<file path="src/rtl/pipeline_hazard_ctrl.sv">
// Hazard control for a 5-stage pipeline: EX forwarding, load-use stalls, branch flushes,
// data-memory wait freeze with a timeout FSM, and a saturating stall-cycle counter.
module pipeline_hazard_ctrl #(
  parameter int RA_W        = 4,
  parameter int MEM_TIMEOUT = 15,
  parameter int CNT_W       = 16
) (
  input  logic             clk,
  input  logic             rst,
  input  logic [RA_W-1:0]  ra1D,
  input  logic [RA_W-1:0]  ra2D,
  input  logic [RA_W-1:0]  ra1E,
  input  logic [RA_W-1:0]  ra2E,
  input  logic [RA_W-1:0]  wa3E,
  input  logic             memToRegE,
  input  logic             PCSrcE,
  input  logic [RA_W-1:0]  wa3M,
  input  logic             regWriteM,
  input  logic             memReqM,
  input  logic             memReadyM,
  input  logic [RA_W-1:0]  wa3W,
  input  logic             regWriteW,
  output logic [1:0]       forwardAE,
  output logic [1:0]       forwardBE,
  output logic             stallF,
  output logic             stallD,
  output logic             stallE,
  output logic             stallM,
  output logic             flushD,
  output logic             flushE,
  output logic             flushW,
  output logic             memErr,
  output logic [CNT_W-1:0] stallCnt
);

  localparam int WC_W = (MEM_TIMEOUT < 1) ? 1 : $clog2(MEM_TIMEOUT + 1);

  typedef enum logic [1:0] {IDLE, WAIT, ERR} state_t;

  state_t          state;
  logic [WC_W-1:0] waitCnt;
  logic            memStall;
  logic            loadUse;

  function automatic logic [1:0] fwd_sel(input logic [RA_W-1:0] ra);
    if (regWriteM && (wa3M == ra))      return 2'b10;
    else if (regWriteW && (wa3W == ra)) return 2'b01;
    else                                return 2'b00;
  endfunction

  assign memStall = (memReqM && !memReadyM) || (state == ERR);
  assign loadUse  = memToRegE && ((wa3E == ra1D) || (wa3E == ra2D));

  always_comb begin
    forwardAE = 2'b00;
    forwardBE = 2'b00;
    stallF    = 1'b0;
    stallD    = 1'b0;
    stallE    = 1'b0;
    stallM    = 1'b0;
    flushD    = 1'b0;
    flushE    = 1'b0;
    flushW    = 1'b0;
    if (!rst) begin
      forwardAE = fwd_sel(ra1E);
      forwardBE = fwd_sel(ra2E);
      // Memory freeze wins; a branch held in E by the freeze flushes once it lifts.
      if (memStall) begin
        stallF = 1'b1;
        stallD = 1'b1;
        stallE = 1'b1;
        stallM = 1'b1;
        flushW = 1'b1;
      end else if (PCSrcE) begin
        flushD = 1'b1;
        flushE = 1'b1;
      end else if (loadUse) begin
        stallF = 1'b1;
        stallD = 1'b1;
        flushE = 1'b1;
      end
    end
  end

  always_ff @(posedge clk or posedge rst) begin
    if (rst) begin
      state    <= IDLE;
      waitCnt  <= '0;
      memErr   <= 1'b0;
      stallCnt <= '0;
    end else begin
      if (stallF && (stallCnt != {CNT_W{1'b1}}))
        stallCnt <= stallCnt + CNT_W'(1);
      case (state)
        IDLE: begin
          if (memReqM && !memReadyM) begin
            state   <= WAIT;
            waitCnt <= WC_W'(1);
          end
        end
        WAIT: begin
          if (!memReqM || memReadyM) begin
            state   <= IDLE;
            waitCnt <= '0;
          end else if (waitCnt == WC_W'(MEM_TIMEOUT)) begin
            state  <= ERR;
            memErr <= 1'b1;
          end else begin
            waitCnt <= waitCnt + WC_W'(1);
          end
        end
        ERR:     memErr <= 1'b1;
        default: state  <= IDLE;
      endcase
    end
  end

endmodule

</file>
<file path="config.mk">
export PLATFORM = ihp-sg13g2
export DESIGN_NAME = pipeline_hazard_ctrl
export DESIGN_NICKNAME = d
export VERILOG_FILES = /design/src/rtl/pipeline_hazard_ctrl.sv
export SDC_FILE = /design/constraint.sdc
export NUM_CORES = 1
export LEC_CHECK = 0
export ABC_AREA = 1
export BUFFER_PORTS_ARGS = -buffer_cell sg13g2_buf_2
export CORE_MARGIN = 18
export CORE_UTILIZATION = 50
export CTS_CLUSTER_DIAMETER = 80
export CTS_CLUSTER_SIZE = 6
export DETAILED_ROUTE_END_ITERATION = 10
export PLACE_DENSITY = 0.78
export SLEW_MARGIN = 5
export SYNTH_ARGS = -nofsm -noshare
export SYNTH_HDL_FRONTEND = slang
export SYNTH_SLANG_ARGS = --single-unit
</file>
<file path="constraint.sdc">
create_clock -name clk -period 4.7 [get_ports clk]
set_input_delay 0.94 -clock clk [delete_from_list [all_inputs] [get_ports clk]]
set_output_delay 0.94 -clock clk [all_outputs]
set_load 0.03 [all_outputs]
</file>
==> metrics.md, run 1 <==
| Metric | Value |
|---|---|
| Worst EP required | `3.76 ns` |
| Clk pin slew, worst setup/hold paths | `about 0.040 ns` |
| Final Hold Viols | `0` |
| Routability congestion estimate | `0.505` |
| Cell Chain, Critical Path | `buf_2, xnor2_1, nand4_1, nand2_1, and2_1, nand3_1, nand2b_1, buf_2` |
| Critical path type | `input port to output port` |
| Psw | `0.110 mW` |
| Mapped Area | `2850 sq um` |
| Vias | `1485` |
| Slew Viols, Final | `0` |
| Register area share after synthesis | `0.396` |
| Post-DP HPWL | `4870 um` |
| Max FO, Critical Path | `7` |
| Max VDD drop | `0.00185 V` |
| Area of the multi-input gates | `1520 sq um` |
| Clock Latency Late Sink | `around 0.19 ns` |
| Initial core utilization | `0.529` |
| Drt wl/cell | `21.3 um` |
| Crit. End Element | `output port` |
| Finished Cell Area | `~3500 sq um` |
| # IOs | `64` |
| Slew headroom | `0.896` |
| Slowest cell delay on critical path | `~0.16 ns` |
| Commonest non-fill, non-tap cell in the layout | `buf_2` |
| Max Fclk | `0.370 GHz` |
| Die Wd | `111 um` |
| Cell Area, Placed | `3400 sq um` |
| Crit path time final | `about 2.7 ns` |
| Worst Clk Skew | `~0.0034 ns` |
| Clock Sink Count | `23` |
| CP arrival | `1.76 ns` |
| Share of cells above drive strength 1 | `0.261` |
| Worst hold path type | `register to register` |
| Final Routed Wirelength | `5890 um` |
| CTS tree | `built` |
| CTS max path bufs | `2` |
| First-iteration detailed-routing DRC count | `47` |
| Clock power frac | `0.170` |
| Antenna cell count | `0` |
| Syn Nets | `241` |
| Distinct cells, synth | `24` |
| Syn. warnings | `1` |
| Yosys reg bits | `23` |
| Max-fanout violation count | `0` |
| Cells after Synth | `between 200 and 250` |
| Synth-to-Final Area Change | `22.2%` |
| GRT overflow | `0` |
| Setup TNS | `0 ns` |
| Slew @ Worst Pin | `0.261 ns` |
| Power density cells | `~140 nW/um^2` |
| Iteration count of the initial detailed-routing pass | `4` |
| Most frequent cells in the layout | `buf_2 (63), nand3_1 (38), nand2_1 (23), dfrbpq_1 (23), inv_1 (21)` |
| Via density | `5.38` |
| Sequential cell area | `approximately 1100 sq um` |
| Root cell of the clock tree | `buf_4` |
| Status | `finished, final reports clean` |
| Cts hold-fix bufs | `0` |
| Tap cells | `0` |
| Post_cts resized | `0` |
| Largest net degree at the start of global routing | `9` |
| Reg power frac | `0.627` |
| Combinational share of power | `0.203` |
| Post-route ant nets | `0` |
| Core ar. | `5380 sq um` |
| # setup viols final | `0` |
| Post-route DRC | `0` |
| Number of CTS-inserted buffers | `5` |
| Initial antenna violation count | `0` |
| Overall Global Routing Usage | `0.0677` |
| Cell internal pwr | `~0.37 mW` |
| Post-CTS Setup Inserts | `0` |
| Num rows | `19` |
| H-tree level count | `2` |
| Max-Cap Viols | `0` |
| Port buffer count | `63` |
| Final nets | `313` |
| Crit-path slowest cell | `buf_2` |
| Vias in the first global route | `1498` |
| Cell mode on critical path | `buf_2` |
| Final Core Density | `0.647` |
| Tcrit/Tclk final | `0.575` |
| Filler cells | `300` |
| Sw Ratio | `0.229` |
| Global-route wire length before repair | `9410 um` |
| RSZ-0062 raised after global routing | `false` |
| Die Span Y | `approximately 110 um` |
| Critical Path Source Type | `input port` |
| Leak Pwr | `135 nW` |
| Synth Area per Inst | `13.9 sq um` |
| Die ar. | `12400 sq um` |
## worst paths after layout
check,startpoint,to,slack [ns],depth (start not counted)
setup / recovery,wa3E[0],stallF,2.00,8
hold / removal,waitCnt[1],waitCnt[1],0.29,2
setup reg to reg,stallCnt[0],stallCnt[3],2.45,11
hold reg to reg,waitCnt[1],waitCnt[1],0.29,2
max in group asynchronous,rst,stallCnt[15],3.32,3
min in group asynchronous,rst,stallCnt[9],1.07,2
## flip-flops by register name, summed over array words and instances, names as in the netlist
name      cells
stallCnt     16
memErr        1
waitCnt       4
state         2
## metal layers
layer	vias to the layer above	GRT usage	wire length (um)
Metal5	-	0	0
Metal4	0	0	68
Metal3	19	0.0902	2190
Metal2	632	0.194	3630
Metal1	834	-	-
## metrics by stage
step	setup slack [ns]	instances	power, mW	hold slack (ns)
after floorplan	1.84	205	0.368	0.261
after global placement	2.02	270	0.401	0.277
after detailed placement	1.99	270	0.404	0.278
after CTS	1.99	276	0.486	0.291
after global routing	1.92	276	0.505	0.314
final	2.00	276	0.482	0.287
## Yosys cell counts, drive strengths merged
cell	count	share of area
nor4	2	0.0076
a22oi	2	0.0076
nor2	13	0.033
nand3	38	0.12
buf	8	0.032
nand4	4	0.015
dfrbpq	23	0.40
nand2	24	0.062
nor2b	8	0.025
o21ai	7	0.022
and2	4	0.013
a21oi	11	0.035
nand2b	8	0.025
xor2	6	0.031
nor3	5	0.024
xnor2	20	0.10
inv	20	0.038
or2	1	0.0032
mux2	1	0.0064
## cells by family (layout without fill, tap and decap cells)
group	count (synthesis)	count (layout)	share of synthesized area
AOI/OAI and AO/OA	20	20	0.0650
buffers and inverters	28	99	0.0701
and+or+nand+nor	107	107	0.330
DFF	23	23	0.396
xor gates and xnor gates	26	26	0.133
muxes	1	1	0.00637
## worst max-delay path: cells and delay by family
family,cells,cell delay (ns)
xor gates and xnor gates,1,0.10
buffers and inverters,2,0.23
and+or+nand+nor,5,0.49
## power by group through the flow
stage | logic (mW) | registers [mW] | clock network (mW)
CTS | 0.0988 | 0.302 | 0.0845
finish | 0.0980 | 0.302 | 0.0822
floorplan | 0.0502 | 0.317 | 0
detailed placement | 0.0985 | 0.306 | 0
global route | 0.108 | 0.304 | 0.0923
global placement | 0.0962 | 0.305 | 0
## final cells by class
type,count,area share
timing repair buffer,73,0.185
sequential,23,0.324
clock inverter,1,0.00156
multi-input combinational,154,0.437
inverter,20,0.0313
clock buffer,5,0.0209
Note: power is estimated with default switching activity, not from simulation.
==> inputs of run 2 (changes only) <==
--- a/config.mk
+++ b/config.mk
@@ -8,11 +8,11 @@
 export ABC_AREA = 1
 export BUFFER_PORTS_ARGS = -buffer_cell sg13g2_buf_2
 export CORE_MARGIN = 18
-export CORE_UTILIZATION = 50
+export CORE_UTILIZATION = 46
 export CTS_CLUSTER_DIAMETER = 80
 export CTS_CLUSTER_SIZE = 6
 export DETAILED_ROUTE_END_ITERATION = 10
-export PLACE_DENSITY = 0.78
+export PLACE_DENSITY = 0.75
 export SLEW_MARGIN = 5
 export SYNTH_ARGS = -nofsm -noshare
 export SYNTH_HDL_FRONTEND = slang
==> constraint.sdc (replaced) <==
create_clock -name clk -period 2.2 [get_ports clk]
set_input_delay 0.44 -clock clk [delete_from_list [all_inputs] [get_ports clk]]
set_output_delay 0.44 -clock clk [all_outputs]
set_load 0.03 [all_outputs]
==> metrics.md, run 2 (synthesized netlist as in run 1, its figures left out) <==
| Metric | Value |
|---|---|
| Slew @ Worst Pin | `0.249 ns (-0.0120 ns)` |
| Biggest regs | `stallCnt: 16 flops, waitCnt: 4 flops, state: 2 flops` |
| Worst Clk Skew | `0.00862 ns (+0.00518 ns)` |
| Worst Setup SP | `stallCnt[0]` |
| Max-Cap Viols | `0 (unchanged)` |
| Slew headroom | `0.901 (+0.00479)` |
| Status | `finished, final reports clean` |
| Die Span Y | `115 um (+2.9%)` |
| Hold_sp | `waitCnt[1]` |
| RSZ-0062 raised after global routing | `false` |
| Clock Latency Late Sink | `0.20 ns (about the same)` |
| Clock Sink Count | `23 (unchanged)` |
| Routing usage on Metal3 | `0.122 (+0.0320)` |
| Metal4 global-route usage | `0 (unchanged)` |
| Antenna cell count | `0 (unchanged)` |
| Core ar. | `5910 sq um (+10%)` |
| Commonest non-fill, non-tap cell in the layout | `buf_2` |
| Max reg flops | `16 (unchanged)` |
| Tap cells | `0 (unchanged)` |
| Max Fclk | `0.517 GHz` |
| Max FO, Critical Path | `8 (+1)` |
| Final Hold Viols | `0 (unchanged)` |
| Initial antenna violation count | `0 (unchanged)` |
| Initial core utilization | `0.481 (-0.0481)` |
| Most flops, register | `stallCnt` |
| Most used routing layer | `Metal2` |
| Total power draw | `1.03 mW (+110%)` |
| CTS max path bufs | `2 (unchanged)` |
| Vias in the first global route | `1591 (+6.2%)` |
| Number of CTS-inserted buffers | `5 (unchanged)` |
| Critical Path Source Type | `register` |
| # IOs | `64 (unchanged)` |
| Final nets | `315 (+0.64%)` |
| Worst EP required | `2.28 ns (-1.48 ns)` |
| # setup viols final | `0 (unchanged)` |
| Crit path time final | `1.93 ns` |
| Post-route ant nets | `0 (unchanged)` |
| Synth-to-Final Area Change | `22.8%` |
| Post-DP HPWL | `5070 um (+4.2%)` |
| Tcrit/Tclk final | `0.879` |
| Slew Viols, Final | `0 (unchanged)` |
| Drt wl/cell | `22.3 um (+4.7%)` |
| Pre-CTS setup slack | `0.258 ns (-1.73 ns)` |
| Vias | `1549 (+4.3%)` |
| Leak Pwr | `170 nW (+26%)` |
| Non-filler cells, final | `278 (+0.72%)` |
| Max-fanout violation count | `0 (unchanged)` |
| R2r startpoint | `stallCnt[0]` |
| Worst hold path type | `register to register` |
| Via density | `5.57 (+3.6%)` |
| Setup TNS | `0 ns (unchanged)` |
| Routability congestion estimate | `0.583 (+15%)` |
| Overall Global Routing Usage | `0.0682 (+0.000578)` |
| Final setup margin | `0.266 ns (-1.73 ns)` |
| GRT overflow | `0 (unchanged)` |
| Final Routed Wirelength | `6210 um (+5.5%)` |
| Area of the multi-input gates | `1520 sq um (unchanged)` |
| Post-route DRC | `0 (unchanged)` |
| Final Core Density | `0.591 (-0.0557)` |
| CP arrival | `2.01 ns (+0.25 ns)` |
| Cts hold-fix bufs | `0 (unchanged)` |
| H-tree level count | `2 (unchanged)` |
| Die Wd | `115 um (+2.9%)` |
| Root cell of the clock tree | `buf_4` |
| Largest net degree at the start of global routing | `9 (unchanged)` |
| Most frequent cells in the layout | `buf_2 (65), nand3_1 (38), nand2_1 (23), dfrbpq_1 (23), inv_1 (21)` |
| Port buffer count | `63 (unchanged)` |
| Iteration count of the initial detailed-routing pass | `4 (unchanged)` |
| First-iteration detailed-routing DRC count | `86 (+83%)` |
| Global-route wire length before repair | `9820 um (+4.4%)` |
| R2R Setup Slk | `0.27 ns (-2.18 ns)` |
| Filler cells | `327 (+9.0%)` |
| Sequential cell area | `1130 sq um (unchanged)` |
| Clk pin slew, worst setup/hold paths | `0.04 ns (about the same)` |
| Num rows | `20 (+1)` |
| Share of cells above drive strength 1 | `0.266 (+0.00532)` |
| Critical path type | `register to register` |
| Crit. End Element | `register` |
| Power density cells | `295 nW/um^2 (+110%)` |
| CTS tree | `built` |
| Die ar. | `13100 sq um (+5.9%)` |
| Placed Cells | `270 (unchanged)` |
| Max VDD drop | `0.00181 V (-2.0%)` |
| Metal2 Usage GRT | `0.154 (-0.0405)` |
## run 2: cell count changes in the layout (fill, tap and decap cells not counted)
cell   previous run  this run
buf_2            63        65
## run 2: area by class of cell
| class | count | share of cell area |
|---|---|---|
| multi-input cells | 154 | 0.435 |
| repair buffers | 75 | 0.189 |
| flip-flops and latches | 23 | 0.322 |
| clock inverters | 1 | 0.00156 |
| clock buffers | 5 | 0.0208 |
| inverters | 20 | 0.0311 |
## run 2: through the flow
step	instance area [sq um]	hold WS [ns]
after floorplan	2850	0.261
after global placement	3400	0.278
after detailed placement	3400	0.283
after CTS	3480	0.297
after global routing	3500	0.317
final	3500	0.293
## run 2: report_power, final
part,internal [mW],switching [mW]
logic,0.0908,0.119
registers,0.618,0.0273
clock network,0.0852,0.0919
total,0.794,0.238
## run 2: what timing repair did
item                       CTS  global route
setup buffers                0             2
setup endpoints to repair    0             2
resized for setup            0             0
## run 2: path summary, 6_finish.rpt
kind                               endpoint  cells after the start
max in group asynchronous       stallCnt[2]                      4
min in group asynchronous          state[0]                      2
worst min register to register   waitCnt[1]                      2
worst max register to register  stallCnt[4]                     11
worst max-delay path            stallCnt[4]                     11
worst min-delay path             waitCnt[1]                      2
## run 2: critical path: stages, from the launching register on
cell and delay [ns]:
dfrbpq_1 0.25, nand2_2 0.09, nor3_2 0.16, nand4_1 0.23, nor3_2 0.21, nand4_1 0.14, buf_2 0.12, nor3_2 0.12
nand3_1 0.19, buf_1 0.18, nand3_1 0.07, nand2_1 0.06
## run 2: per-layer routing
layer	vias up	routed length [um]
Metal5	-	0
Metal1	838	-
Metal2	684	2880
Metal3	27	3230
Metal4	0	97
==> inputs of run 3 (changes only) <==
--- a/config.mk
+++ b/config.mk
@@ -13,6 +13,7 @@
 export CTS_CLUSTER_SIZE = 6
 export DETAILED_ROUTE_END_ITERATION = 10
 export PLACE_DENSITY = 0.75
+export REMOVE_ABC_BUFFERS = 1
 export SLEW_MARGIN = 5
 export SYNTH_ARGS = -nofsm -noshare
 export SYNTH_HDL_FRONTEND = slang
==> metrics.md, run 3 (synthesized netlist as in run 1, its figures left out) <==
| Metric | Value |
|---|---|
| # IOs | `64 (unchanged)` |
| Share of cells above drive strength 1 | `0.259 (-0.00719)` |
| Setup TNS | `0 ns (unchanged)` |
| Die Span Y | `115 um (unchanged)` |
| Pre-CTS setup slack | `0.217 ns (-0.0406 ns)` |
| Worst EP required | `2.27 ns (about the same)` |
| Non-filler cells, final | `278 (unchanged)` |
| Metal2 wire length | `3360 um (+17%)` |
| Max VDD drop | `0.00286 V (+58%)` |
| Antenna cell count | `0 (unchanged)` |
| Critical Path Source Type | `register` |
| Max-fanout violation count | `0 (unchanged)` |
| Critical path type | `register to register` |
| CP Buf/Inv Count | `1 (-1)` |
| Num rows | `20 (unchanged)` |
| Routed Metal3 length | `2340 um (-27%)` |
| Drt wl/cell | `21.0 um (-6.2%)` |
| Initial antenna violation count | `0 (unchanged)` |
| Power density cells | `295 nW/um^2 (-0.16%)` |
| # setup viols final | `0 (unchanged)` |
| Post-route DRC | `0 (unchanged)` |
| Most flops, register | `stallCnt` |
| Final Routed Wirelength | `5830 um (-6.2%)` |
| Largest net degree at the start of global routing | `9 (unchanged)` |
| Detail Route Metal4 WL | `118 um (+22%)` |
| Core ar. | `5910 sq um (unchanged)` |
| GRT overflow | `0 (unchanged)` |
| RSZ-0062 raised after global routing | `false` |
| Crit-path slowest cell | `dfrbpq_1` |
| Status | `finished, final reports clean` |
| Synth-to-Final Area Change | `22.7%` |
| Tcrit/Tclk final | `0.867 (-0.0127)` |
| Initial core utilization | `0.481 (unchanged)` |
| Leak Pwr | `168 nW (-1.5%)` |
| Crit. End Element | `register` |
| Via density | `5.59 (+0.39%)` |
| Vias in the first global route | `1534 (-3.6%)` |
| Max reg flops | `16 (unchanged)` |
| Post-route ant nets | `0 (unchanged)` |
| Filler cells | `340 (+4.0%)` |
| Number of CTS-inserted buffers | `5 (unchanged)` |
| Slew Viols, Final | `0 (unchanged)` |
| Biggest regs | `stallCnt: 16 flops, waitCnt: 4 flops, state: 2 flops` |
| Commonest non-fill, non-tap cell in the layout | `buf_2` |
| Slew headroom | `0.909 (+0.00826)` |
| Final Core Density | `0.590 (-0.000613)` |
| Total power draw | `1.03 mW (-0.27%)` |
| First-iteration detailed-routing DRC count | `58 (-33%)` |
| Clock Latency Late Sink | `0.19 ns (about the same)` |
| Worst hold path type | `register to register` |
| Iteration count of the initial detailed-routing pass | `4 (unchanged)` |
| Most frequent cells in the layout | `buf_2 (63), nand3_1 (38), nand2_1 (23), dfrbpq_1 (23), inv_1 (21)` |
| H-tree level count | `2 (unchanged)` |
| Clk pin slew, worst setup/hold paths | `0.04 ns (about the same)` |
| Cell Chain, Critical Path | `nand2_2, nor3_2, nand4_1, nor3_2, nand4_1, nor2_1, nand3_1, nand2_1, buf_1, nand3_1, nand2_1` |
| Die Wd | `115 um (unchanged)` |
| Final nets | `315 (unchanged)` |
| Port buffer count | `63 (unchanged)` |
| Vias | `1555 (+0.39%)` |
| Final setup margin | `0.293 ns (+0.0279 ns)` |
| Max FO, Critical Path | `8 (unchanged)` |
| Crit path time final | `1.91 ns (-0.0279 ns)` |
| Routability congestion estimate | `0.531 (-8.9%)` |
| CTS max path bufs | `2 (unchanged)` |
| Slowest cell delay on critical path | `0.25 ns (about the same)` |
| Max Fclk | `0.525 GHz (+1.5%)` |
| Global-route wire length before repair | `9190 um (-6.4%)` |
| Placed Cells | `270 (unchanged)` |
| Worst Clk Skew | `0.00231 ns (-0.00631 ns)` |
| Slew @ Worst Pin | `0.228 ns (-0.0207 ns)` |
| Cell Area, Placed | `3400 sq um (about the same)` |
| Tap cells | `0 (unchanged)` |
| CP top delay family | `simple AND/OR/NAND/NOR gates` |
| Hold_ws | `0.288 ns (-0.00584 ns)` |
| CTS tree | `built` |
| Die ar. | `13100 sq um (unchanged)` |
| Max-Cap Viols | `0 (unchanged)` |
| CP arrival | `1.98 ns (-0.03 ns)` |
| Finished Cell Area | `3490 sq um (-0.10%)` |
| Clock Sink Count | `23 (unchanged)` |
| Post-DP HPWL | `5010 um (-1.1%)` |
| Overall Global Routing Usage | `0.0630 (-0.00521)` |
| Root cell of the clock tree | `buf_4` |
| Final Hold Viols | `0 (unchanged)` |
-- run 3: cell types whose count changed in the layout (fill, tap and decap cells not counted) --
cell	before	now
buf_1	10	12
buf_2	65	63
-- run 3: worst paths after layout --
path,startpoint,to,slack (ns),cells after the start
worst max-delay path,stallCnt[0],stallCnt[13],0.29,11
worst min-delay path,state[0],state[0],0.29,1
worst max register to register,stallCnt[0],stallCnt[13],0.29,11
worst min register to register,state[0],state[0],0.29,1
max in group asynchronous,rst,stallCnt[14],1.31,3
min in group asynchronous,rst,state[0],0.59,2
-- run 3: cell type report --
class                      count  area, sq um  share of cell area
timing repair buffer          75          659               0.189
clock inverter                 1         5.44             0.00156
clock buffer                   5         72.6              0.0208
multi-input combinational    154         1520               0.435
sequential                    23         1130               0.323
inverter                      20          109              0.0312
-- run 3: timing repair --
action | 4_1_cts | 5_1_grt
hold buffers | 0 | 0
setup endpoints to repair | 0 | 8
setup buffers | 0 | 2
gates resized for setup | 0 | 0
hold endpoints to repair | 0 | 0
-- run 3: layer usage --
layer | track usage | part of all wire
Metal4 | 0 | 0.020
Metal5 | 0 | 0
Metal3 | 0.0946 | 0.40
Metal2 | 0.166 | 0.58
-- run 3: worst register-to-register path, stage delays in order (launching register included) --
cell and delay, ns:
dfrbpq_1 0.25, nand2_2 0.10, nor3_2 0.16, nand4_1 0.19, nor3_2 0.18, nand4_1 0.22, nor2_1 0.12, nand3_1 0.09
nand2_1 0.12, buf_1 0.21, nand3_1 0.11, nand2_1 0.05
-- run 3: report_power, final --
group	total, mW	switching, mW	internal, mW
Combinational	0.214	0.123	0.0908
Sequential	0.643	0.0252	0.618
Clock	0.173	0.0876	0.0851
